The PDK used here is ASAP7 with modified .lib files: the timing, capacitance and power values were changed, while the .lef, .gds and wire RC files are unchanged. All results below are for the modified .lib, and differ from what the original PDK gives.

$ cat src/rtl/fft_pkg.sv
// Shared constants and FSM state type for the FFT peak detector.
// Holds default widths (DATA_W, BIN_W, PWR_W) and the frame state enum.
package fft_pkg;
  localparam int DATA_W = 18;
  localparam int BIN_W  = 10;
  localparam int PWR_W  = 2 * DATA_W;

  typedef enum logic {
    IDLE     = 1'b0,
    IN_FRAME = 1'b1
  } state_t;
endpackage

$ cat src/rtl/fft_pwr_sq.sv
// Two-stage |x|^2 pipeline: squares, then sum, with valid/sop/eop/bin sideband.
// Ports: clk, rst, valid/sop/eop/bin/re/im in; pwr_valid/sop/eop/bin/data out.
module fft_pwr_sq #(
  parameter int DATA_W = 18,
  parameter int BIN_W  = 10
) (
  input  logic                     clk,
  input  logic                     rst,
  input  logic                     valid,
  input  logic                     sop,
  input  logic                     eop,
  input  logic [BIN_W-1:0]         bin,
  input  logic signed [DATA_W-1:0] re,
  input  logic signed [DATA_W-1:0] im,
  output logic                     pwr_valid,
  output logic                     pwr_sop,
  output logic                     pwr_eop,
  output logic [BIN_W-1:0]         pwr_bin,
  output logic [2*DATA_W-1:0]      pwr_data
);
  import fft_pkg::*;

  localparam int PW = 2 * DATA_W;

  logic signed [PW-1:0] re_x;
  logic signed [PW-1:0] im_x;
  logic [PW-1:0]        rr_q;
  logic [PW-1:0]        ii_q;
  logic                 v_q;
  logic                 sop_q;
  logic                 eop_q;
  logic [BIN_W-1:0]     bin_q;

  // Full-width operands: (-2^(N-1))^2 needs the extra bits.
  assign re_x = {{DATA_W{re[DATA_W-1]}}, re};
  assign im_x = {{DATA_W{im[DATA_W-1]}}, im};

  always_ff @(posedge clk) begin
    if (rst) begin
      v_q   <= 1'b0;
      sop_q <= 1'b0;
      eop_q <= 1'b0;
      bin_q <= '0;
      rr_q  <= '0;
      ii_q  <= '0;
    end else begin
      v_q <= valid;
      if (valid) begin
        sop_q <= sop;
        eop_q <= eop;
        bin_q <= bin;
        rr_q  <= $unsigned(re_x * re_x);
        ii_q  <= $unsigned(im_x * im_x);
      end
    end
  end

  always_ff @(posedge clk) begin
    if (rst) begin
      pwr_valid <= 1'b0;
      pwr_sop   <= 1'b0;
      pwr_eop   <= 1'b0;
      pwr_bin   <= '0;
      pwr_data  <= '0;
    end else begin
      pwr_valid <= v_q;
      if (v_q) begin
        pwr_sop  <= sop_q;
        pwr_eop  <= eop_q;
        pwr_bin  <= bin_q;
        pwr_data <= rr_q + ii_q;
      end
    end
  end
endmodule

$ cat src/rtl/fft_peak_detect.sv
// Per-bin power stream and per-frame peak search over FFT source frames.
// Ports: clk, rst, src_* in, fft_pts; pwr_*, peak_*, frame_err out.
// Option: define FFT_PEAK_SKIP_DC_EN to exclude bin 0 from the peak search.
module fft_peak_detect #(
  parameter int DATA_W = fft_pkg::DATA_W,
  parameter int BIN_W  = fft_pkg::BIN_W
) (
  input  logic                     clk,
  input  logic                     rst,
  input  logic                     src_valid,
  input  logic                     src_sop,
  input  logic                     src_eop,
  input  logic signed [DATA_W-1:0] src_real,
  input  logic signed [DATA_W-1:0] src_imag,
  input  logic [BIN_W:0]           fft_pts,
  output logic                     pwr_valid,
  output logic [2*DATA_W-1:0]      pwr_data,
  output logic [BIN_W-1:0]         pwr_bin,
  output logic                     peak_valid,
  output logic [BIN_W-1:0]         peak_bin,
  output logic [2*DATA_W-1:0]      peak_pwr,
  output logic                     frame_err
);
  import fft_pkg::*;

  localparam int PW = 2 * DATA_W;
  localparam logic [BIN_W:0]   PTS_ONE = {{BIN_W{1'b0}}, 1'b1};
  localparam logic [BIN_W-1:0] BIN_ONE = {{(BIN_W-1){1'b0}}, 1'b1};

  state_t           state;
  logic [BIN_W-1:0] cnt;
  logic [BIN_W-1:0] bin_c;
  logic [BIN_W:0]   pts_q;
  logic [BIN_W:0]   pts_c;
  logic             acc;
  logic             first;
  logic             last;
  logic             good_end;
  logic             bad_end;
  logic             restart;
  logic             q_sop;
  logic             q_eop;
  logic [PW-1:0]    trk_pwr;
  logic [PW-1:0]    cand_pwr;
  logic [BIN_W-1:0] trk_bin;
  logic [BIN_W-1:0] cand_bin;

  always_comb begin
    acc   = 1'b0;
    first = 1'b0;
    bin_c = cnt;
    pts_c = pts_q;
    unique case (1'b1)
      src_valid & src_sop: begin
        acc   = 1'b1;
        first = 1'b1;
        bin_c = '0;
        pts_c = fft_pts;
      end
      src_valid & ~src_sop & (state == IN_FRAME): acc = 1'b1;
      default: ;
    endcase
  end

  assign last     = ({1'b0, bin_c} == pts_c - PTS_ONE);
  assign good_end = acc & src_eop & last;
  // eop early, or last bin without eop
  assign bad_end  = acc & (src_eop ^ last);
  assign restart  = src_valid & src_sop & (state == IN_FRAME);

  always_ff @(posedge clk) begin
    if (rst) begin
      state     <= IDLE;
      cnt       <= '0;
      pts_q     <= '0;
      frame_err <= 1'b0;
    end else begin
      frame_err <= restart | bad_end;
      if (acc) begin
        pts_q <= pts_c;
        if (src_eop | last) begin
          state <= IDLE;
        end else begin
          state <= IN_FRAME;
          cnt   <= bin_c + BIN_ONE;
        end
      end
    end
  end

  fft_pwr_sq #(
    .DATA_W (DATA_W),
    .BIN_W  (BIN_W)
  ) u_sq (
    .clk       (clk),
    .rst       (rst),
    .valid     (acc),
    .sop       (first),
    .eop       (good_end),
    .bin       (bin_c),
    .re        (src_real),
    .im        (src_imag),
    .pwr_valid (pwr_valid),
    .pwr_sop   (q_sop),
    .pwr_eop   (q_eop),
    .pwr_bin   (pwr_bin),
    .pwr_data  (pwr_data)
  );

  // Strict '>' keeps the lowest bin on ties.
  always_comb begin
    cand_pwr = trk_pwr;
    cand_bin = trk_bin;
    if (q_sop) begin
`ifdef FFT_PEAK_SKIP_DC_EN
      cand_pwr = '0;
      cand_bin = '0;
`else
      cand_pwr = pwr_data;
      cand_bin = pwr_bin;
`endif
    end else if (pwr_data > trk_pwr) begin
      cand_pwr = pwr_data;
      cand_bin = pwr_bin;
    end
  end

  always_ff @(posedge clk) begin
    if (rst) begin
      trk_pwr    <= '0;
      trk_bin    <= '0;
      peak_valid <= 1'b0;
      peak_bin   <= '0;
      peak_pwr   <= '0;
    end else begin
      peak_valid <= pwr_valid & q_eop;
      if (pwr_valid) begin
        trk_pwr <= cand_pwr;
        trk_bin <= cand_bin;
        if (q_eop) begin
          peak_bin <= cand_bin;
          peak_pwr <= cand_pwr;
        end
      end
    end
  end
endmodule

$ cat config.mk
export PLATFORM = asap7
export DESIGN_NAME = fft_peak_detect
export DESIGN_NICKNAME = d
export VERILOG_FILES = /design/src/rtl/fft_pkg.sv /design/src/rtl/fft_pwr_sq.sv /design/src/rtl/fft_peak_detect.sv
export SDC_FILE = /design/constraint.sdc
export NUM_CORES = 2
export LEC_CHECK = 0
export BC_NLDM_LIB_FILES = /design/modified/asap7sc7p5t_AO_RVT_FF_nldm_211120.lib /design/modified/asap7sc7p5t_INVBUF_RVT_FF_nldm_220122.lib /design/modified/asap7sc7p5t_OA_RVT_FF_nldm_211120.lib /design/modified/asap7sc7p5t_SIMPLE_RVT_FF_nldm_211120.lib /design/modified/asap7sc7p5t_SEQ_RVT_FF_nldm_220123.lib
export BUFFER_PORTS_ARGS = -buffer_cell BUFx4_ASAP7_75t_R
export CAP_MARGIN = 40
export CORE_MARGIN = 2
export CORE_UTILIZATION = 55
export CORNER = BC
export CTS_CLUSTER_SIZE = 14
export DETAILED_ROUTE_END_ITERATION = 6
export GPL_ROUTABILITY_DRIVEN = 0
export MAX_ROUTING_LAYER = M5
export PLACE_DENSITY = 0.73
export SLEW_MARGIN = 5
export SYNTH_ARGS = -nofsm -noshare
export SYNTH_HDL_FRONTEND = slang
export SYNTH_HIERARCHICAL = 1
export SYNTH_MINIMUM_KEEP_SIZE = 0
export SYNTH_SLANG_ARGS = --single-unit
$ cat constraint.sdc
# times in ps, capacitances in fF
create_clock -name clk -period 420 [get_ports clk]
set_input_delay 42 -clock clk [delete_from_list [all_inputs] [get_ports clk]]
set_output_delay 42 -clock clk [all_outputs]
set_load 1 [all_outputs]
$ cat asap7_excerpts/config.mk
# Excerpt of asap7/config.mk
# The design's config.mk overrides what is set with ?=.
export DONT_USE_CELLS          = *x1p*_ASAP7* *xp*_ASAP7*
export DONT_USE_CELLS          += SDF* ICG*
export MIN_ROUTING_LAYER       ?= M2
export MIN_CLK_ROUTING_LAYER   ?= M4
export MAX_ROUTING_LAYER       ?= M7
$ cat asap7_excerpts/tech.lef
# Excerpt of asap7/lef/asap7_tech_1x_201209.lef
LAYER M1
  TYPE ROUTING ;
  DIRECTION VERTICAL ;
  PITCH 0.036 ;
  WIDTH 0.018 ;
END M1
LAYER M2
  TYPE ROUTING ;
  DIRECTION HORIZONTAL ;
  WIDTH 0.018 ;
  PITCH 0.045 0.036 ;
END M2
LAYER M3
  TYPE ROUTING ;
  DIRECTION VERTICAL ;
  PITCH 0.036 ;
  WIDTH 0.018 ;
END M3
LAYER M4
  TYPE ROUTING ;
  DIRECTION HORIZONTAL ;
  PITCH 0.048 ;
  WIDTH 0.024 ;
END M4
LAYER M5
  TYPE ROUTING ;
  DIRECTION VERTICAL ;
  PITCH 0.048 ;
  WIDTH 0.024 ;
END M5
LAYER M6
  TYPE ROUTING ;
  DIRECTION HORIZONTAL ;
  PITCH 0.064 ;
  WIDTH 0.032 ;
END M6
LAYER M7
  TYPE ROUTING ;
  DIRECTION VERTICAL ;
  PITCH 0.064 ;
  WIDTH 0.032 ;
  TYPE ROUTING ;
  DIRECTION VERTICAL ;
END M7
# Excerpt of asap7/lef/asap7sc7p5t_28_R_1x_220121a.lef
SITE asap7sc7p5t
  CLASS CORE ;
  SIZE 0.054 BY 0.270 ;
END asap7sc7p5t
$ cat asap7_excerpts/setRC.tcl
# Excerpt of asap7/setRC.tcl
# Resistance in kohm and capacitance in fF, per um of wire. Final timing uses extracted values instead.
set_layer_rc -layer M2 -resistance 4.62311E-02 -capacitance 1.84542E-01
set_layer_rc -layer M3 -resistance 3.63251E-02 -capacitance 1.53955E-01
set_layer_rc -layer M4 -resistance 2.03083E-02 -capacitance 1.89434E-01
set_layer_rc -layer M5 -resistance 1.93005E-02 -capacitance 1.71593E-01
set_layer_rc -layer M6 -resistance 1.18619E-02 -capacitance 1.76146E-01
set_layer_rc -layer M7 -resistance 1.25311E-02 -capacitance 1.47030E-01
set_wire_rc -signal -resistance 3.23151E-02 -capacitance 1.73323E-01
set_wire_rc -clock -resistance 5.13971E-02 -capacitance 1.44549E-01
$ cat asap7_excerpts/modified/cells.lib
/* Modified .lib (not the original ASAP7 values) */
/* An excerpt, not the whole library; the values are the modified ones that the flow read. It holds,
   for a selection of cell families, the type with the most instances after synthesis. It also
   covers part of the worst setup path after synthesis. Delay tables are given for some arcs of that
   path, cut to the rows and columns near its slews and loads. Of an arc's conditions, only those
   that set its delay on the path are kept. The other tables are samples, cut to their first index
   points. All files have the units and conditions of the first. Other cells, attributes and tables
   are omitted. */
/* /design/modified/asap7sc7p5t_AO_RVT_FF_nldm_211120.lib (modified) */
library (asap7sc7p5t_AO_RVT_FF_nldm_211120) {
  delay_model : table_lookup;
  capacitive_load_unit (1,ff);
  leakage_power_unit : "1pW";
  time_unit : "1ps";
  voltage_unit : "1V";
  input_threshold_pct_fall : 50;
  input_threshold_pct_rise : 50;
  nom_voltage : 0.77;
  output_threshold_pct_fall : 50;
  output_threshold_pct_rise : 50;
  slew_lower_threshold_pct_fall : 10;
  slew_lower_threshold_pct_rise : 10;
  slew_upper_threshold_pct_fall : 90;
  slew_upper_threshold_pct_rise : 90;
  lu_table_template (delay_template_7x7_x1) {
    variable_1 : input_net_transition;
    variable_2 : total_output_net_capacitance;
  }
  cell (AO21x1_ASAP7_75t_R) {
    area : 0.08748;
    leakage_power () {
      value : 82.0151;
    }
    pin (Y) {
      direction : output;
      function : "(A1 * A2) + (B)";
    }
    pin (A1) {
      direction : input;
      capacitance : 0.632408;
      rise_capacitance : 0.632408;
      fall_capacitance : 0.623829;
    }
    pin (A2) {
      direction : input;
      capacitance : 0.646856;
      rise_capacitance : 0.646856;
      fall_capacitance : 0.646681;
    }
    pin (B) {
      direction : input;
      capacitance : 0.647152;
      rise_capacitance : 0.639354;
      fall_capacitance : 0.647152;
    }
  }
  cell (AO22x2_ASAP7_75t_R) {
    area : 0.1458;
    pin (Y) {
      direction : output;
      function : "(A1 * A2) + (B1 * B2)";
      timing () {
        related_pin : "B1";
        timing_sense : positive_unate;
        timing_type : combinational;
        when : "(!A1 * A2 * B2)";
        cell_fall (delay_template_7x7_x1) {
          index_1 ("5, 10");
          index_2 ("1.44, 2.88");
          values ( \
            "11.3038, 12.8184", \
            "12.1532, 13.6675" \
          );
        }
      }
    }
    pin (A1) {
      direction : input;
      capacitance : 0.584158;
      rise_capacitance : 0.584158;
      fall_capacitance : 0.583794;
    }
    pin (A2) {
      direction : input;
      capacitance : 0.634892;
      rise_capacitance : 0.627306;
      fall_capacitance : 0.634892;
    }
    pin (B1) {
      direction : input;
      capacitance : 0.621569;
      rise_capacitance : 0.621569;
      fall_capacitance : 0.613874;
    }
    pin (B2) {
      direction : input;
      capacitance : 0.661741;
      rise_capacitance : 0.661741;
      fall_capacitance : 0.661705;
    }
  }
}
/* /design/modified/asap7sc7p5t_INVBUF_RVT_FF_nldm_220122.lib (modified) */
library (asap7sc7p5t_INVBUF_RVT_FF_nldm_211120) {
  lu_table_template (delay_template_7x7_x1) {
    variable_1 : input_net_transition;
    variable_2 : total_output_net_capacitance;
  }
  cell (BUFx2_ASAP7_75t_R) {
    area : 0.0729;
    leakage_power () {
      value : 79.1505;
    }
    pin (Y) {
      direction : output;
      function : "A";
      timing () {
        related_pin : "A";
        timing_sense : positive_unate;
        timing_type : combinational;
        cell_fall (delay_template_7x7_x1) {
          index_1 ("5, 10, 20, 40");
          index_2 ("5.76, 11.52");
          values ( \
            "10.4873, 14.236", \
            "11.3569, 15.1044", \
            "13.0509, 16.7756", \
            "15.758, 19.5316" \
          );
        }
      }
    }
    pin (A) {
      direction : input;
      capacitance : 0.755925;
      rise_capacitance : 0.755925;
      fall_capacitance : 0.755485;
    }
  }
  cell (INVx1_ASAP7_75t_R) {
    area : 0.04374;
    leakage_power () {
      value : 46.6412;
    }
    pin (Y) {
      direction : output;
      function : "!A";
      timing () {
        related_pin : "A";
        timing_sense : negative_unate;
        timing_type : combinational;
        cell_rise (delay_template_7x7_x1) {
          index_1 ("10, 20");
          index_2 ("1.44, 2.88, 5.76");
          values ( \
            "7.89517, 11.3294, 18.169", \
            "10.3991, 14.4669, 21.3101" \
          );
        }
      }
    }
    pin (A) {
      direction : input;
      capacitance : 0.711065;
      rise_capacitance : 0.711025;
      fall_capacitance : 0.711065;
    }
  }
}
/* /design/modified/asap7sc7p5t_OA_RVT_FF_nldm_211120.lib (modified) */
library (asap7sc7p5t_OA_RVT_FF_nldm_211120) {
  lu_table_template (delay_template_7x7_x1) {
    variable_1 : input_net_transition;
    variable_2 : total_output_net_capacitance;
  }
  cell (OA211x2_ASAP7_75t_R) {
    area : 0.11664;
    leakage_power () {
      value : 102.179;
    }
    pin (Y) {
      direction : output;
      function : "(A1 * B * C) + (A2 * B * C)";
    }
    pin (A1) {
      direction : input;
      capacitance : 0.492461;
      rise_capacitance : 0.488341;
      fall_capacitance : 0.492461;
    }
    pin (A2) {
      direction : input;
      capacitance : 0.519081;
      rise_capacitance : 0.518761;
      fall_capacitance : 0.519081;
    }
    pin (B) {
      direction : input;
      capacitance : 0.397685;
      rise_capacitance : 0.397685;
      fall_capacitance : 0.391565;
    }
    pin (C) {
      direction : input;
      capacitance : 0.407008;
      rise_capacitance : 0.407008;
      fall_capacitance : 0.399619;
    }
  }
  cell (OA21x2_ASAP7_75t_R) {
    area : 0.10206;
    pin (Y) {
      direction : output;
      function : "(A1 * B) + (A2 * B)";
      timing () {
        related_pin : "A1";
        timing_sense : positive_unate;
        timing_type : combinational;
        cell_fall (delay_template_7x7_x1) {
          index_1 ("5, 10, 20");
          index_2 ("1.44, 2.88, 5.76");
          values ( \
            "11.7223, 13.4373, 16.2788", \
            "12.4584, 14.1699, 17.0131", \
            "13.9757, 15.682, 18.5044" \
          );
        }
      }
    }
    pin (A1) {
      direction : input;
      capacitance : 0.562705;
      rise_capacitance : 0.555209;
      fall_capacitance : 0.562705;
    }
    pin (A2) {
      direction : input;
      capacitance : 0.590126;
      rise_capacitance : 0.590126;
      fall_capacitance : 0.590063;
    }
    pin (B) {
      direction : input;
      capacitance : 0.579052;
      rise_capacitance : 0.579052;
      fall_capacitance : 0.572619;
    }
  }
}
/* /design/modified/asap7sc7p5t_SIMPLE_RVT_FF_nldm_211120.lib (modified) */
library (asap7sc7p5t_SIMPLE_RVT_FF_nldm_250407) {
  lu_table_template (delay_template_7x7) {
    variable_1 : input_net_transition;
    variable_2 : total_output_net_capacitance;
  }
  power_lut_template (power_template_7x7) {
    variable_1 : input_transition_time;
    variable_2 : total_output_net_capacitance;
  }
  cell (AND2x2_ASAP7_75t_R) {
    area : 0.08748;
    cell_leakage_power : 106.926;
    leakage_power () {
      value : 106.926;
    }
    pin (Y) {
      direction : output;
      function : "(A * B)";
      timing () {
        related_pin : "A";
        timing_sense : positive_unate;
        timing_type : combinational;
        cell_fall (delay_template_7x7) {
          index_1 ("5, 10, 20");
          index_2 ("1.44, 2.88, 5.76");
          values ( \
            "12.7185, 14.6588, 17.9571", \
            "14.1812, 16.1216, 19.4239", \
            "17.0415, 18.9829, 22.2886" \
          );
        }
      }
    }
    pin (A) {
      direction : input;
      capacitance : 0.593803;
      rise_capacitance : 0.593803;
      fall_capacitance : 0.581948;
    }
    pin (B) {
      direction : input;
      capacitance : 0.605862;
      rise_capacitance : 0.604946;
      fall_capacitance : 0.605862;
    }
  }
  cell (FAx1_ASAP7_75t_R) {
    area : 0.20412;
    cell_leakage_power : 223.962;
    leakage_power () {
      value : 223.962;
    }
    pin (CON) {
      direction : output;
      function : "(!A * !B) + (!A * !CI) + (!B * !CI)";
      timing () {
        related_pin : "CI";
        timing_sense : negative_unate;
        timing_type : combinational;
        when : "(A * !B)";
        cell_fall (delay_template_7x7) {
          index_1 ("5, 10");
          index_2 ("1.44, 2.88, 5.76");
          values ( \
            "8.13705, 11.5877, 18.4066", \
            "8.99145, 12.4584, 19.2916" \
          );
        }
      }
      internal_power () {
        related_pin : "CI";
        rise_power (power_template_7x7) {
          index_1 ("5, 10");
          index_2 ("0.72, 1.44, 2.88");
          values ( \
            "1.04302, 1.05021, 1.0555", \
            "1.02767, 1.03894, 1.04867" \
          );
        }
      }
    }
    pin (SN) {
      direction : output;
      function : "(A * B * !CI) + (A * !B * CI) + (!A * B * CI) + (!A * !B * !CI)";
    }
    pin (A) {
      direction : input;
      capacitance : 2.26804;
      rise_capacitance : 2.26804;
      fall_capacitance : 2.26595;
    }
    pin (B) {
      direction : input;
      capacitance : 2.4886;
      rise_capacitance : 2.48497;
      fall_capacitance : 2.4886;
    }
    pin (CI) {
      direction : input;
      capacitance : 1.83293;
      rise_capacitance : 1.83043;
      fall_capacitance : 1.83293;
    }
  }
  cell (NAND2x1_ASAP7_75t_R) {
    area : 0.08748;
    cell_leakage_power : 80.3251;
    leakage_power () {
      value : 80.3251;
    }
    pin (Y) {
      direction : output;
      function : "(!A) + (!B)";
      timing () {
        related_pin : "A";
        timing_sense : negative_unate;
        timing_type : combinational;
        cell_rise (delay_template_7x7) {
          index_1 ("5, 10");
          index_2 ("0.72, 1.44");
          values ( \
            "5.66111, 7.12276", \
            "6.85761, 8.32799" \
          );
        }
      }
    }
    pin (A) {
      direction : input;
      capacitance : 0.949502;
      rise_capacitance : 0.949502;
      fall_capacitance : 0.919873;
    }
    pin (B) {
      direction : input;
      capacitance : 0.950884;
      rise_capacitance : 0.949467;
      fall_capacitance : 0.950884;
    }
  }
  cell (NOR2x1_ASAP7_75t_R) {
    area : 0.08748;
    cell_leakage_power : 54.13;
    leakage_power () {
      value : 54.13;
    }
    pin (Y) {
      direction : output;
      function : "(!A * !B)";
      timing () {
        related_pin : "A";
        timing_sense : negative_unate;
        timing_type : combinational;
        cell_rise (delay_template_7x7) {
          index_1 ("5, 10");
          index_2 ("0.72, 1.44");
          values ( \
            "6.10934, 7.81028", \
            "7.20671, 8.96194" \
          );
        }
      }
    }
    pin (A) {
      direction : input;
      capacitance : 1.03497;
      rise_capacitance : 1.00011;
      fall_capacitance : 1.03497;
    }
    pin (B) {
      direction : input;
      capacitance : 1.04898;
      rise_capacitance : 1.04898;
      fall_capacitance : 1.04712;
    }
  }
  cell (OR2x2_ASAP7_75t_R) {
    area : 0.08748;
    cell_leakage_power : 129.227;
    leakage_power () {
      value : 129.227;
    }
    pin (Y) {
      direction : output;
      function : "(A) + (B)";
    }
    pin (A) {
      direction : input;
      capacitance : 0.568378;
      rise_capacitance : 0.555896;
      fall_capacitance : 0.568378;
    }
    pin (B) {
      direction : input;
      capacitance : 0.566322;
      rise_capacitance : 0.566322;
      fall_capacitance : 0.565756;
    }
  }
  cell (OR3x1_ASAP7_75t_R) {
    area : 0.08748;
    pin (Y) {
      direction : output;
      function : "(A) + (B) + (C)";
      timing () {
        related_pin : "C";
        timing_sense : positive_unate;
        timing_type : combinational;
        cell_fall (delay_template_7x7) {
          index_1 ("5, 10");
          index_2 ("1.44, 2.88");
          values ( \
            "17.4059, 20.7281", \
            "18.0949, 21.4163" \
          );
        }
      }
    }
    pin (A) {
      direction : input;
      capacitance : 0.647158;
      rise_capacitance : 0.647158;
      fall_capacitance : 0.645942;
    }
    pin (B) {
      direction : input;
      capacitance : 0.607055;
      rise_capacitance : 0.595445;
      fall_capacitance : 0.607055;
    }
    pin (C) {
      direction : input;
      capacitance : 0.639805;
      rise_capacitance : 0.626831;
      fall_capacitance : 0.639805;
    }
  }
  cell (XNOR2x1_ASAP7_75t_R) {
    area : 0.17496;
    pin (Y) {
      direction : output;
      function : "(A * B) + (!A * !B)";
      timing () {
        related_pin : "B";
        timing_sense : positive_unate;
        timing_type : combinational;
        when : "A";
        cell_fall (delay_template_7x7) {
          index_1 ("5, 10, 20");
          index_2 ("0.72, 1.44");
          values ( \
            "7.29509, 8.28837", \
            "8.25183, 9.24004", \
            "9.94302, 10.931" \
          );
        }
      }
    }
    pin (A) {
      direction : input;
      capacitance : 2.16877;
      rise_capacitance : 2.11119;
      fall_capacitance : 2.16877;
    }
    pin (B) {
      direction : input;
      capacitance : 2.19202;
      rise_capacitance : 2.17359;
      fall_capacitance : 2.19202;
    }
  }
  cell (XNOR2x2_ASAP7_75t_R) {
    area : 0.16038;
    cell_leakage_power : 242.353;
    leakage_power () {
      value : 242.353;
    }
    pin (Y) {
      direction : output;
      function : "(A * B) + (!A * !B)";
      internal_power () {
        related_pin : "B";
        rise_power (power_template_7x7) {
          index_1 ("5, 10");
          index_2 ("1.44, 2.88");
          values ( \
            "1.3197, 1.34052", \
            "1.30709, 1.32667" \
          );
        }
      }
    }
    pin (A) {
      direction : input;
      capacitance : 1.39609;
      rise_capacitance : 1.38782;
      fall_capacitance : 1.39609;
    }
    pin (B) {
      direction : input;
      capacitance : 1.3085;
      rise_capacitance : 1.3085;
      fall_capacitance : 1.1845;
    }
  }
}
/* /design/modified/asap7sc7p5t_SEQ_RVT_FF_nldm_220123.lib (modified) */
library (asap7sc7p5t_SEQ_RVT_FF_nldm_220123) {
  lu_table_template (delay_template_7x7) {
    variable_1 : input_net_transition;
    variable_2 : total_output_net_capacitance;
  }
  power_lut_template (passive_power_template_7x1) {
    variable_1 : input_transition_time;
  }
  cell (DFFHQNx1_ASAP7_75t_R) {
    area : 0.2916;
    leakage_power () {
      value : 167.275;
    }
    pin (QN) {
      direction : output;
      function : "IQN";
      timing () {
        related_pin : "CLK";
        timing_sense : non_unate;
        timing_type : rising_edge;
        cell_rise (delay_template_7x7) {
          index_1 ("5, 10");
          index_2 ("0.72, 1.44, 2.88");
          values ( \
            "23.2909, 25.5895, 29.3477", \
            "24.3762, 26.6473, 30.4098" \
          );
        }
      }
    }
    pin (CLK) {
      direction : input;
      capacitance : 0.678613;
      rise_capacitance : 0.672684;
      fall_capacitance : 0.678613;
      internal_power () {
        when : "(!D * !QN)";
        fall_power (passive_power_template_7x1) {
          index_1 ("5, 10");
          values ( \
            "1.00731, 0.999183" \
          );
        }
      }
    }
    pin (D) {
      direction : input;
      capacitance : 0.807755;
      rise_capacitance : 0.807755;
      fall_capacitance : 0.805033;
    }
    ff (IQN,IQNN) {
      clocked_on : "CLK";
      next_state : "!D";
    }
  }
}
(results with the modified .lib)
### Word-level counts from Yosys, hierarchy flattened

Index checks and enable logic that the tools add are counted.
Widths: inputs -> output; s select.

* register bits after elaboration: 250
* bits of input ports: 52
* output and inout port bits: 95
* word-level logic and storage cells: 52

* $add $sub $neg: 3
* $mul: 2
* order comparisons: 1
* eq/ne operators: 1
* muxes and demuxes: 9
* bitwise gates (word level): 13
* reductions and logical operators: 3

Operators with widths (count)
* $mul 18x18->36: 2
* $mux 36: 2
* $add 36x36->36: 1
* $gt 36x36->1: 1
* $mux 10: 3
* $eq 10x11->1: 1
* $mux 11: 1
* $sub 11x1->11 const B: 1
* $add 10x1->10 const B: 1
* $and 1x1->1: 8
* $reduce_and 2->1: 2
* $mux 1: 3
* $not 1->1: 2
* $or 1x1->1: 2
* $reduce_or 2->1: 1
* $xor 1x1->1: 1

### Logic depth before layout (Yosys ltp)

* word-level depth: 7
* depth in mapped cells: 27
* gate-level depth less buffers: 26

### Cells and area by module

The synthesis kept the hierarchy.

By module, submodules not included
* fft_pwr_sq: times used 1, cells each 3317, area an instance 393.223 um^2, sequential area each 38.491 um^2
* fft_peak_detect: times used 1, cells each 794, area an instance 103.008 um^2, sequential area each 33.826 um^2

### Worst setup path after synthesis

Ideal clock, no wire load.

* kind: input -> register
* start: input src_real[1]
* end: register u_sq.rr_q[35]
* setup time: 10.2 ps
* arrival time: 440.3 ps
* required time: 409.8 ps
* slack: -30.5 ps
* cell stages on the path: 25
* path buffers: 3
* cell sequence: BUFx2 BUFx2 BUFx2 AND2x2 FAx1 INVx1 FAx1 XNOR2x2 FAx1 INVx1 FAx1 INVx1 AND2x4 FAx1 OR2x2 AO221x1 AO22x2 OA211x2 OA211x2 OA31x2 OA21x2 OR3x1 OA211x2 XNOR2x1 OAI22x1

* longest elaborated chain between the ends: 1

Ends and longest elaborated chain
* from (decl): RTL line fft_peak_detect.sv:13 `input logic signed [DATA_W-1:0] src_real,`
* $mul 18x18->36: RTL line fft_pwr_sq.sv:52 `rr_q <= $unsigned(re_x * re_x);`
* to (signal assigned): RTL line fft_pwr_sq.sv:52
* to (decl): RTL line fft_pwr_sq.sv:27 `logic [PW-1:0] rr_q;`

Every way passes these cells.
A chain may end at the register's enable or synchronous reset.

### Worst setup path in the final report

* start: input src_real[4]
* end: register u_sq.rr_q[35]

The elaborated chain is that of the path after synthesis.

### The excerpt's cells in the synthesized netlist

Instances and area
* INVx1: count 752, total area 32.892 um^2
* XNOR2x2: count 413, total area 66.237 um^2
* FAx1: count 395, total area 80.627 um^2
* AND2x2: count 386, total area 33.767 um^2
* NAND2x1: count 250, total area 21.870 um^2
* DFFHQNx1: count 248, total area 72.317 um^2
* OA211x2: count 178, total area 20.762 um^2
* BUFx2: count 174, total area 12.685 um^2
* NOR2x1: count 147, total area 12.860 um^2
* OA21x2: count 146, total area 14.901 um^2
* AO21x1: count 114, total area 9.973 um^2
* OR2x2: count 74, total area 6.474 um^2
* OR3x1: count 50, total area 4.374 um^2
* XNOR2x1: count 5, total area 0.875 um^2
* AO22x2: count 1, total area 0.146 um^2
* other types (36): count 778, total area 105.472 um^2
* all cells: count 4111, total area 496.230 um^2

### Worst setup path after synthesis, arc by arc

Ideal clock, no wire load.

* kind: input -> register
* arrival at the input port: 42.0 ps

Arcs
* BUFx2: pins A to Y, edge in and out fall to fall, input transition 0.0 ps, load 7.69 fF, arc delay 10.9 ps, output arrival 52.9 ps
* BUFx2: pins A to Y, edge in and out fall to fall, input transition 11.8 ps, load 6.03 fF, arc delay 11.8 ps, output arrival 64.7 ps
* BUFx2: pins A to Y, edge in and out fall to fall, input transition 9.7 ps, load 7.60 fF, arc delay 12.5 ps, output arrival 77.2 ps
* AND2x2: pins A to Y, edge in and out fall to fall, input transition 11.7 ps, load 2.27 fF, arc delay 15.8 ps, output arrival 93.0 ps
* FAx1: pins A to CON, edge in and out fall to rise, input transition 8.0 ps, load 2.19 fF, arc delay 13.1 ps, output arrival 106.1 ps
* FAx1: pins CON to SN, edge in and out rise to fall, input transition 23.3 ps, load 0.71 fF, arc delay 6.6 ps, output arrival 112.7 ps
* INVx1: pins A to Y, edge in and out fall to rise, input transition 11.3 ps, load 4.32 fF, arc delay 15.2 ps, output arrival 127.8 ps
* FAx1: pins B to SN, edge in and out rise to rise, input transition 25.0 ps, load 4.21 fF, arc delay 41.9 ps, output arrival 169.7 ps
* XNOR2x2: pins A to Y, edge in and out rise to fall, input transition 48.2 ps, load 2.27 fF, arc delay 19.3 ps, output arrival 189.0 ps
* FAx1: pins A to CON, edge in and out fall to rise, input transition 6.5 ps, load 5.10 fF, arc delay 21.6 ps, output arrival 210.6 ps
* FAx1: pins CON to SN, edge in and out rise to fall, input transition 42.4 ps, load 0.71 fF, arc delay 8.1 ps, output arrival 218.7 ps
* INVx1: pins A to Y, edge in and out fall to rise, input transition 12.6 ps, load 2.27 fF, arc delay 10.6 ps, output arrival 229.3 ps
* (+3 left out)
* FAx1: pins CI to CON, edge in and out rise to fall, input transition 6.6 ps, load 2.52 fF, arc delay 11.0 ps, output arrival 290.1 ps
* OR2x2: pins B to Y, edge in and out fall to fall, input transition 19.9 ps, load 0.54 fF, arc delay 15.0 ps, output arrival 305.0 ps
* AO221x1: pins B2 to Y, edge in and out fall to fall, input transition 5.0 ps, load 0.61 fF, arc delay 11.5 ps, output arrival 316.6 ps
* AO22x2: pins B1 to Y, edge in and out fall to fall, input transition 5.0 ps, load 2.27 fF, arc delay 12.2 ps, output arrival 328.7 ps
* OA211x2: pins A1 to Y, edge in and out fall to fall, input transition 6.3 ps, load 2.24 fF, arc delay 16.7 ps, output arrival 345.4 ps
* OA211x2: pins A1 to Y, edge in and out fall to fall, input transition 9.2 ps, load 2.64 fF, arc delay 17.6 ps, output arrival 363.0 ps
* OA31x2: pins A1 to Y, edge in and out fall to fall, input transition 9.9 ps, load 2.87 fF, arc delay 14.3 ps, output arrival 377.3 ps
* OA21x2: pins A1 to Y, edge in and out fall to fall, input transition 9.2 ps, load 1.82 fF, arc delay 12.8 ps, output arrival 390.1 ps
* OR3x1: pins C to Y, edge in and out fall to fall, input transition 6.2 ps, load 1.63 fF, arc delay 18.0 ps, output arrival 408.1 ps
* OA211x2: pins A1 to Y, edge in and out fall to fall, input transition 10.2 ps, load 2.19 fF, arc delay 17.2 ps, output arrival 425.3 ps
* XNOR2x1: pins B to Y, edge in and out fall to fall, input transition 9.1 ps, load 1.00 fF, arc delay 8.5 ps, output arrival 433.7 ps
* OAI22x1: pins B1 to Y, edge in and out fall to rise, input transition 5.9 ps, load 0.81 fF, arc delay 6.6 ps, output arrival 440.3 ps

* arrival time: 440.3 ps
* required time: 409.8 ps
* slack: -30.5 ps

(results with the modified .lib)
==> reports/qor.txt <==
Outcome: complete, no violations
Worst-Skew Late Latency: 41 ps
Die width: 34.0 µm
Total GRT Usage: 12.7%
Slowest stage cell, crit path: FAx1
#FFs+latches synth: 248
Fin Clk Skew: 6.31 ps
Htree depth: 1
Max Freq: 2550 MHz
HPWL Detailed: 7920 µm
Max-Cap Viols: 0
Area contributors post-synth: FAx1, DFFHQNx1, XNOR2x2
Synthesized area per cell: 0.121 µm²
Final wirelength: 9460 µm
DR pass1 iterations: 4
Leading cell types in the layout, fill and taps excluded: INVx1, XNOR2x2, FAx1
Via count: 32500
Buffer count from post-CTS setup fixing: 0
Initial Utilization: 55.7%
First-pass GRT wire length: 15300 µm
Worst-margin pin slew: 147 ps
IO Pins: 147
Crit path kind: in -> reg
Syn nets: 4558
Hold EP: pts_q[4]
FF-to-FF End: u_sq/pwr_data[35]
Commonest non-fill, non-tap cell in the layout: INVx1
Mapped Area: 496 µm²
CTS root buf: BUFx8
CP Buf/Inv Count: 6
Clock Pin Slew Worst Setup and Hold Paths: 10 ps
Core area: 890 µm²
WP data required: 447 ps
CTS resizes: 0
Post-route DRC: 0
CP max FO: 20
Final ANT Viol Nets: 0
Wire length on M2: 3820 µm
Num CTS Buffers: 21
Beginning of the worst hold path: fft_pts[4]
Grt total ovfl: 0
Ys Warns: 33
TritonCTS clock tree: built
Routed vias/inst: 7.17
Fin crit share: 93.2%
Hold_buf cts: 0
M4 WL post-DR: 692 µm
Unique masters post-synth: 51
Top_reg_cell synth: DFFHQNx1
Worst hold path type: in -> reg
Cell repeated most along the worst path: FAx1
Worst r2r path cells: 21
RSZ-0062 raised after global routing: false
Row count: 110
Worst EP arrival: 419 ps
# setup viols final: 0
Final setup TNS: 0 ps
Final std cells w/o fill: 4530
Tmin final: 392 ps
WL M3: 4770 µm
R2r startpoint: u_sq/rr_q[2]
Hold Vio Cnt, Final: 0
Flop2flop setup slack: 100 ps
Area growth syn-to-layout: 6.36%
Die extent in y: 34.0 µm
Async SR Flop Fraction: 0%
Slew headroom: 53.9%
Dominant cell type by area after synthesis: FAx1
Max incr delay on CP: 52 ps
Startpoint Class: input pin
Element type at the critical path end: register
CTS max path bufs: 3
Initial detailed-routing violation count: 808
Fin. max-slew vios: 0
Buffers on Ports: 146
Vias in the first global route: 30600
Sequential share of the synthesized area: 14.6%
Share of layout cells above drive strength 1: 45.8%
Crit-path cells: BUFx4 > AND2x2 > INVx1 > FAx1 > FAx1 > INVx1 > FAx1 > INVx1 > FAx1 > INVx1 > FAx1 > INVx1 > FAx1 > XOR2x2 > NAND2x1 > OA21x2 > OA31x2 > OA21x2 > OR3x1 > OA211x2 > XNOR2x1 > OAI22x1
Die ar.: 0.00116 mm²
Antenna cells: 0
Synth top area share: 16.2%
Top sig layer: M5
Fin nets: 4701
Crit-path leading delay family: adder cells
CTS sink cnt: 248
Cells after DPL: 4507
Routed WL per cell: 2.09 µm
Hold depth: 3
Post-synthesis cell count: 4111
Largest net degree at the start of global routing: 112
==> cells by family after synthesis <==
kind of cell,synth area share [%]
fa+ha+maj,21.7
buf+inv,9.32
flops,14.6
compound gates,15.7
xor+xnor,19.2
simple gates,19.5
==> sequential cells by signal (all words and copies together) (netlist names), 11 cells and up <==
name / flops
peak_pwr: 36
pts_q: 11
trk_pwr: 36
u_sq/ii_q: 35
u_sq/pwr_data: 36
u_sq/rr_q: 35
==> Yosys cell counts (2+ instances only) <==
master,number
FAx1,395
AOI211x1,56
INVx1,752
OA21x2,146
XOR2x2,175
OA31x2,7
AOI22x1,2
OA33x2,3
XNOR2x2,413
AND2x4,6
OAI21x1,32
OR4x1,25
AO22x1,12
AO32x1,17
AO21x1,114
OR5x1,3
OA222x2,3
BUFx2,174
OR3x1,50
NOR2x1,147
AND4x1,19
OR2x2,74
AO31x2,2
NAND3x1,10
OA22x2,8
NOR3x1,4
OAI22x1,16
OA211x2,178
AOI221x1,4
OR2x4,2
NAND2x1,250
MAJx2,208
AND2x2,386
AND5x1,7
DFFHQNx1,248
AOI21x1,37
BUFx3,5
XNOR2x1,5
AND3x1,89
AO221x1,16
==> worst max path at each step <==
stage                    end        start  slack [ps]  depth (start not counted)
6_report       u_sq/rr_q[35]  src_real[4]          28                         22
4_1_cts        u_sq/ii_q[34]  src_imag[7]          31                         23
5_1_grt        u_sq/ii_q[34]  src_imag[7]          14                         23
2_1_floorplan  u_sq/rr_q[35]  src_real[1]          -9                         25
3_5_place_dp   u_sq/ii_q[34]  src_imag[7]         -11                         23
3_3_place_gp   u_sq/ii_q[34]  src_imag[7]          -9                         23
==> layer usage <==
metal  vias up  track usage, %
M1       12400               -
M2       18600            24.1
M3        1417            20.6
M4         109            1.28
M5           0            1.21
M6           0               -
M7           -               -
==> per-stage QoR <==
step                      area (µm²)  hold WS [ps]  utilization [%]  setup slack (ps)
after global routing             528          14.3             59.3              13.6
after detailed placement         521          24.2             58.5             -11.3
final                            528          16.4             59.3              28.4
after global placement           520          23.8             58.4             -9.46
after floorplan                  498          23.1                -             -8.94
after CTS                        528          14.3             59.3              30.8
==> cell type report <==
cell class                 instances  area (µm²)
clock buffer                      21        6.30
timing repair buffer             300        29.7
sequential                       248        72.3
clock inverter                     2       0.437
inverter                         753        33.0
tap                              276        8.05
multi-input combinational       2930         378
fill                            4757         362
==> worst reg2reg max path, stage delays in order, from the launching register on <==
cell      delay [ps]
DFFHQNx1          29
OR2x2             16
MAJx2             12
MAJx2             13
MAJx2             12
MAJx2             11
INVx1              7
FAx1              12
INVx1             12
FAx1              13
MAJx2             14
AOI211x1          11
AO21x1            11
AO211x2           16
OA211x2           21
AOI221x1          11
OR3x1             22
OA211x2           19
AO221x1           13
OA211x2           19
XNOR2x1           11
AOI21x1            6
Power is left out: the tool's default activity adds up to more than one toggle a clock period on the data nets, which glitch-free logic cannot reach.
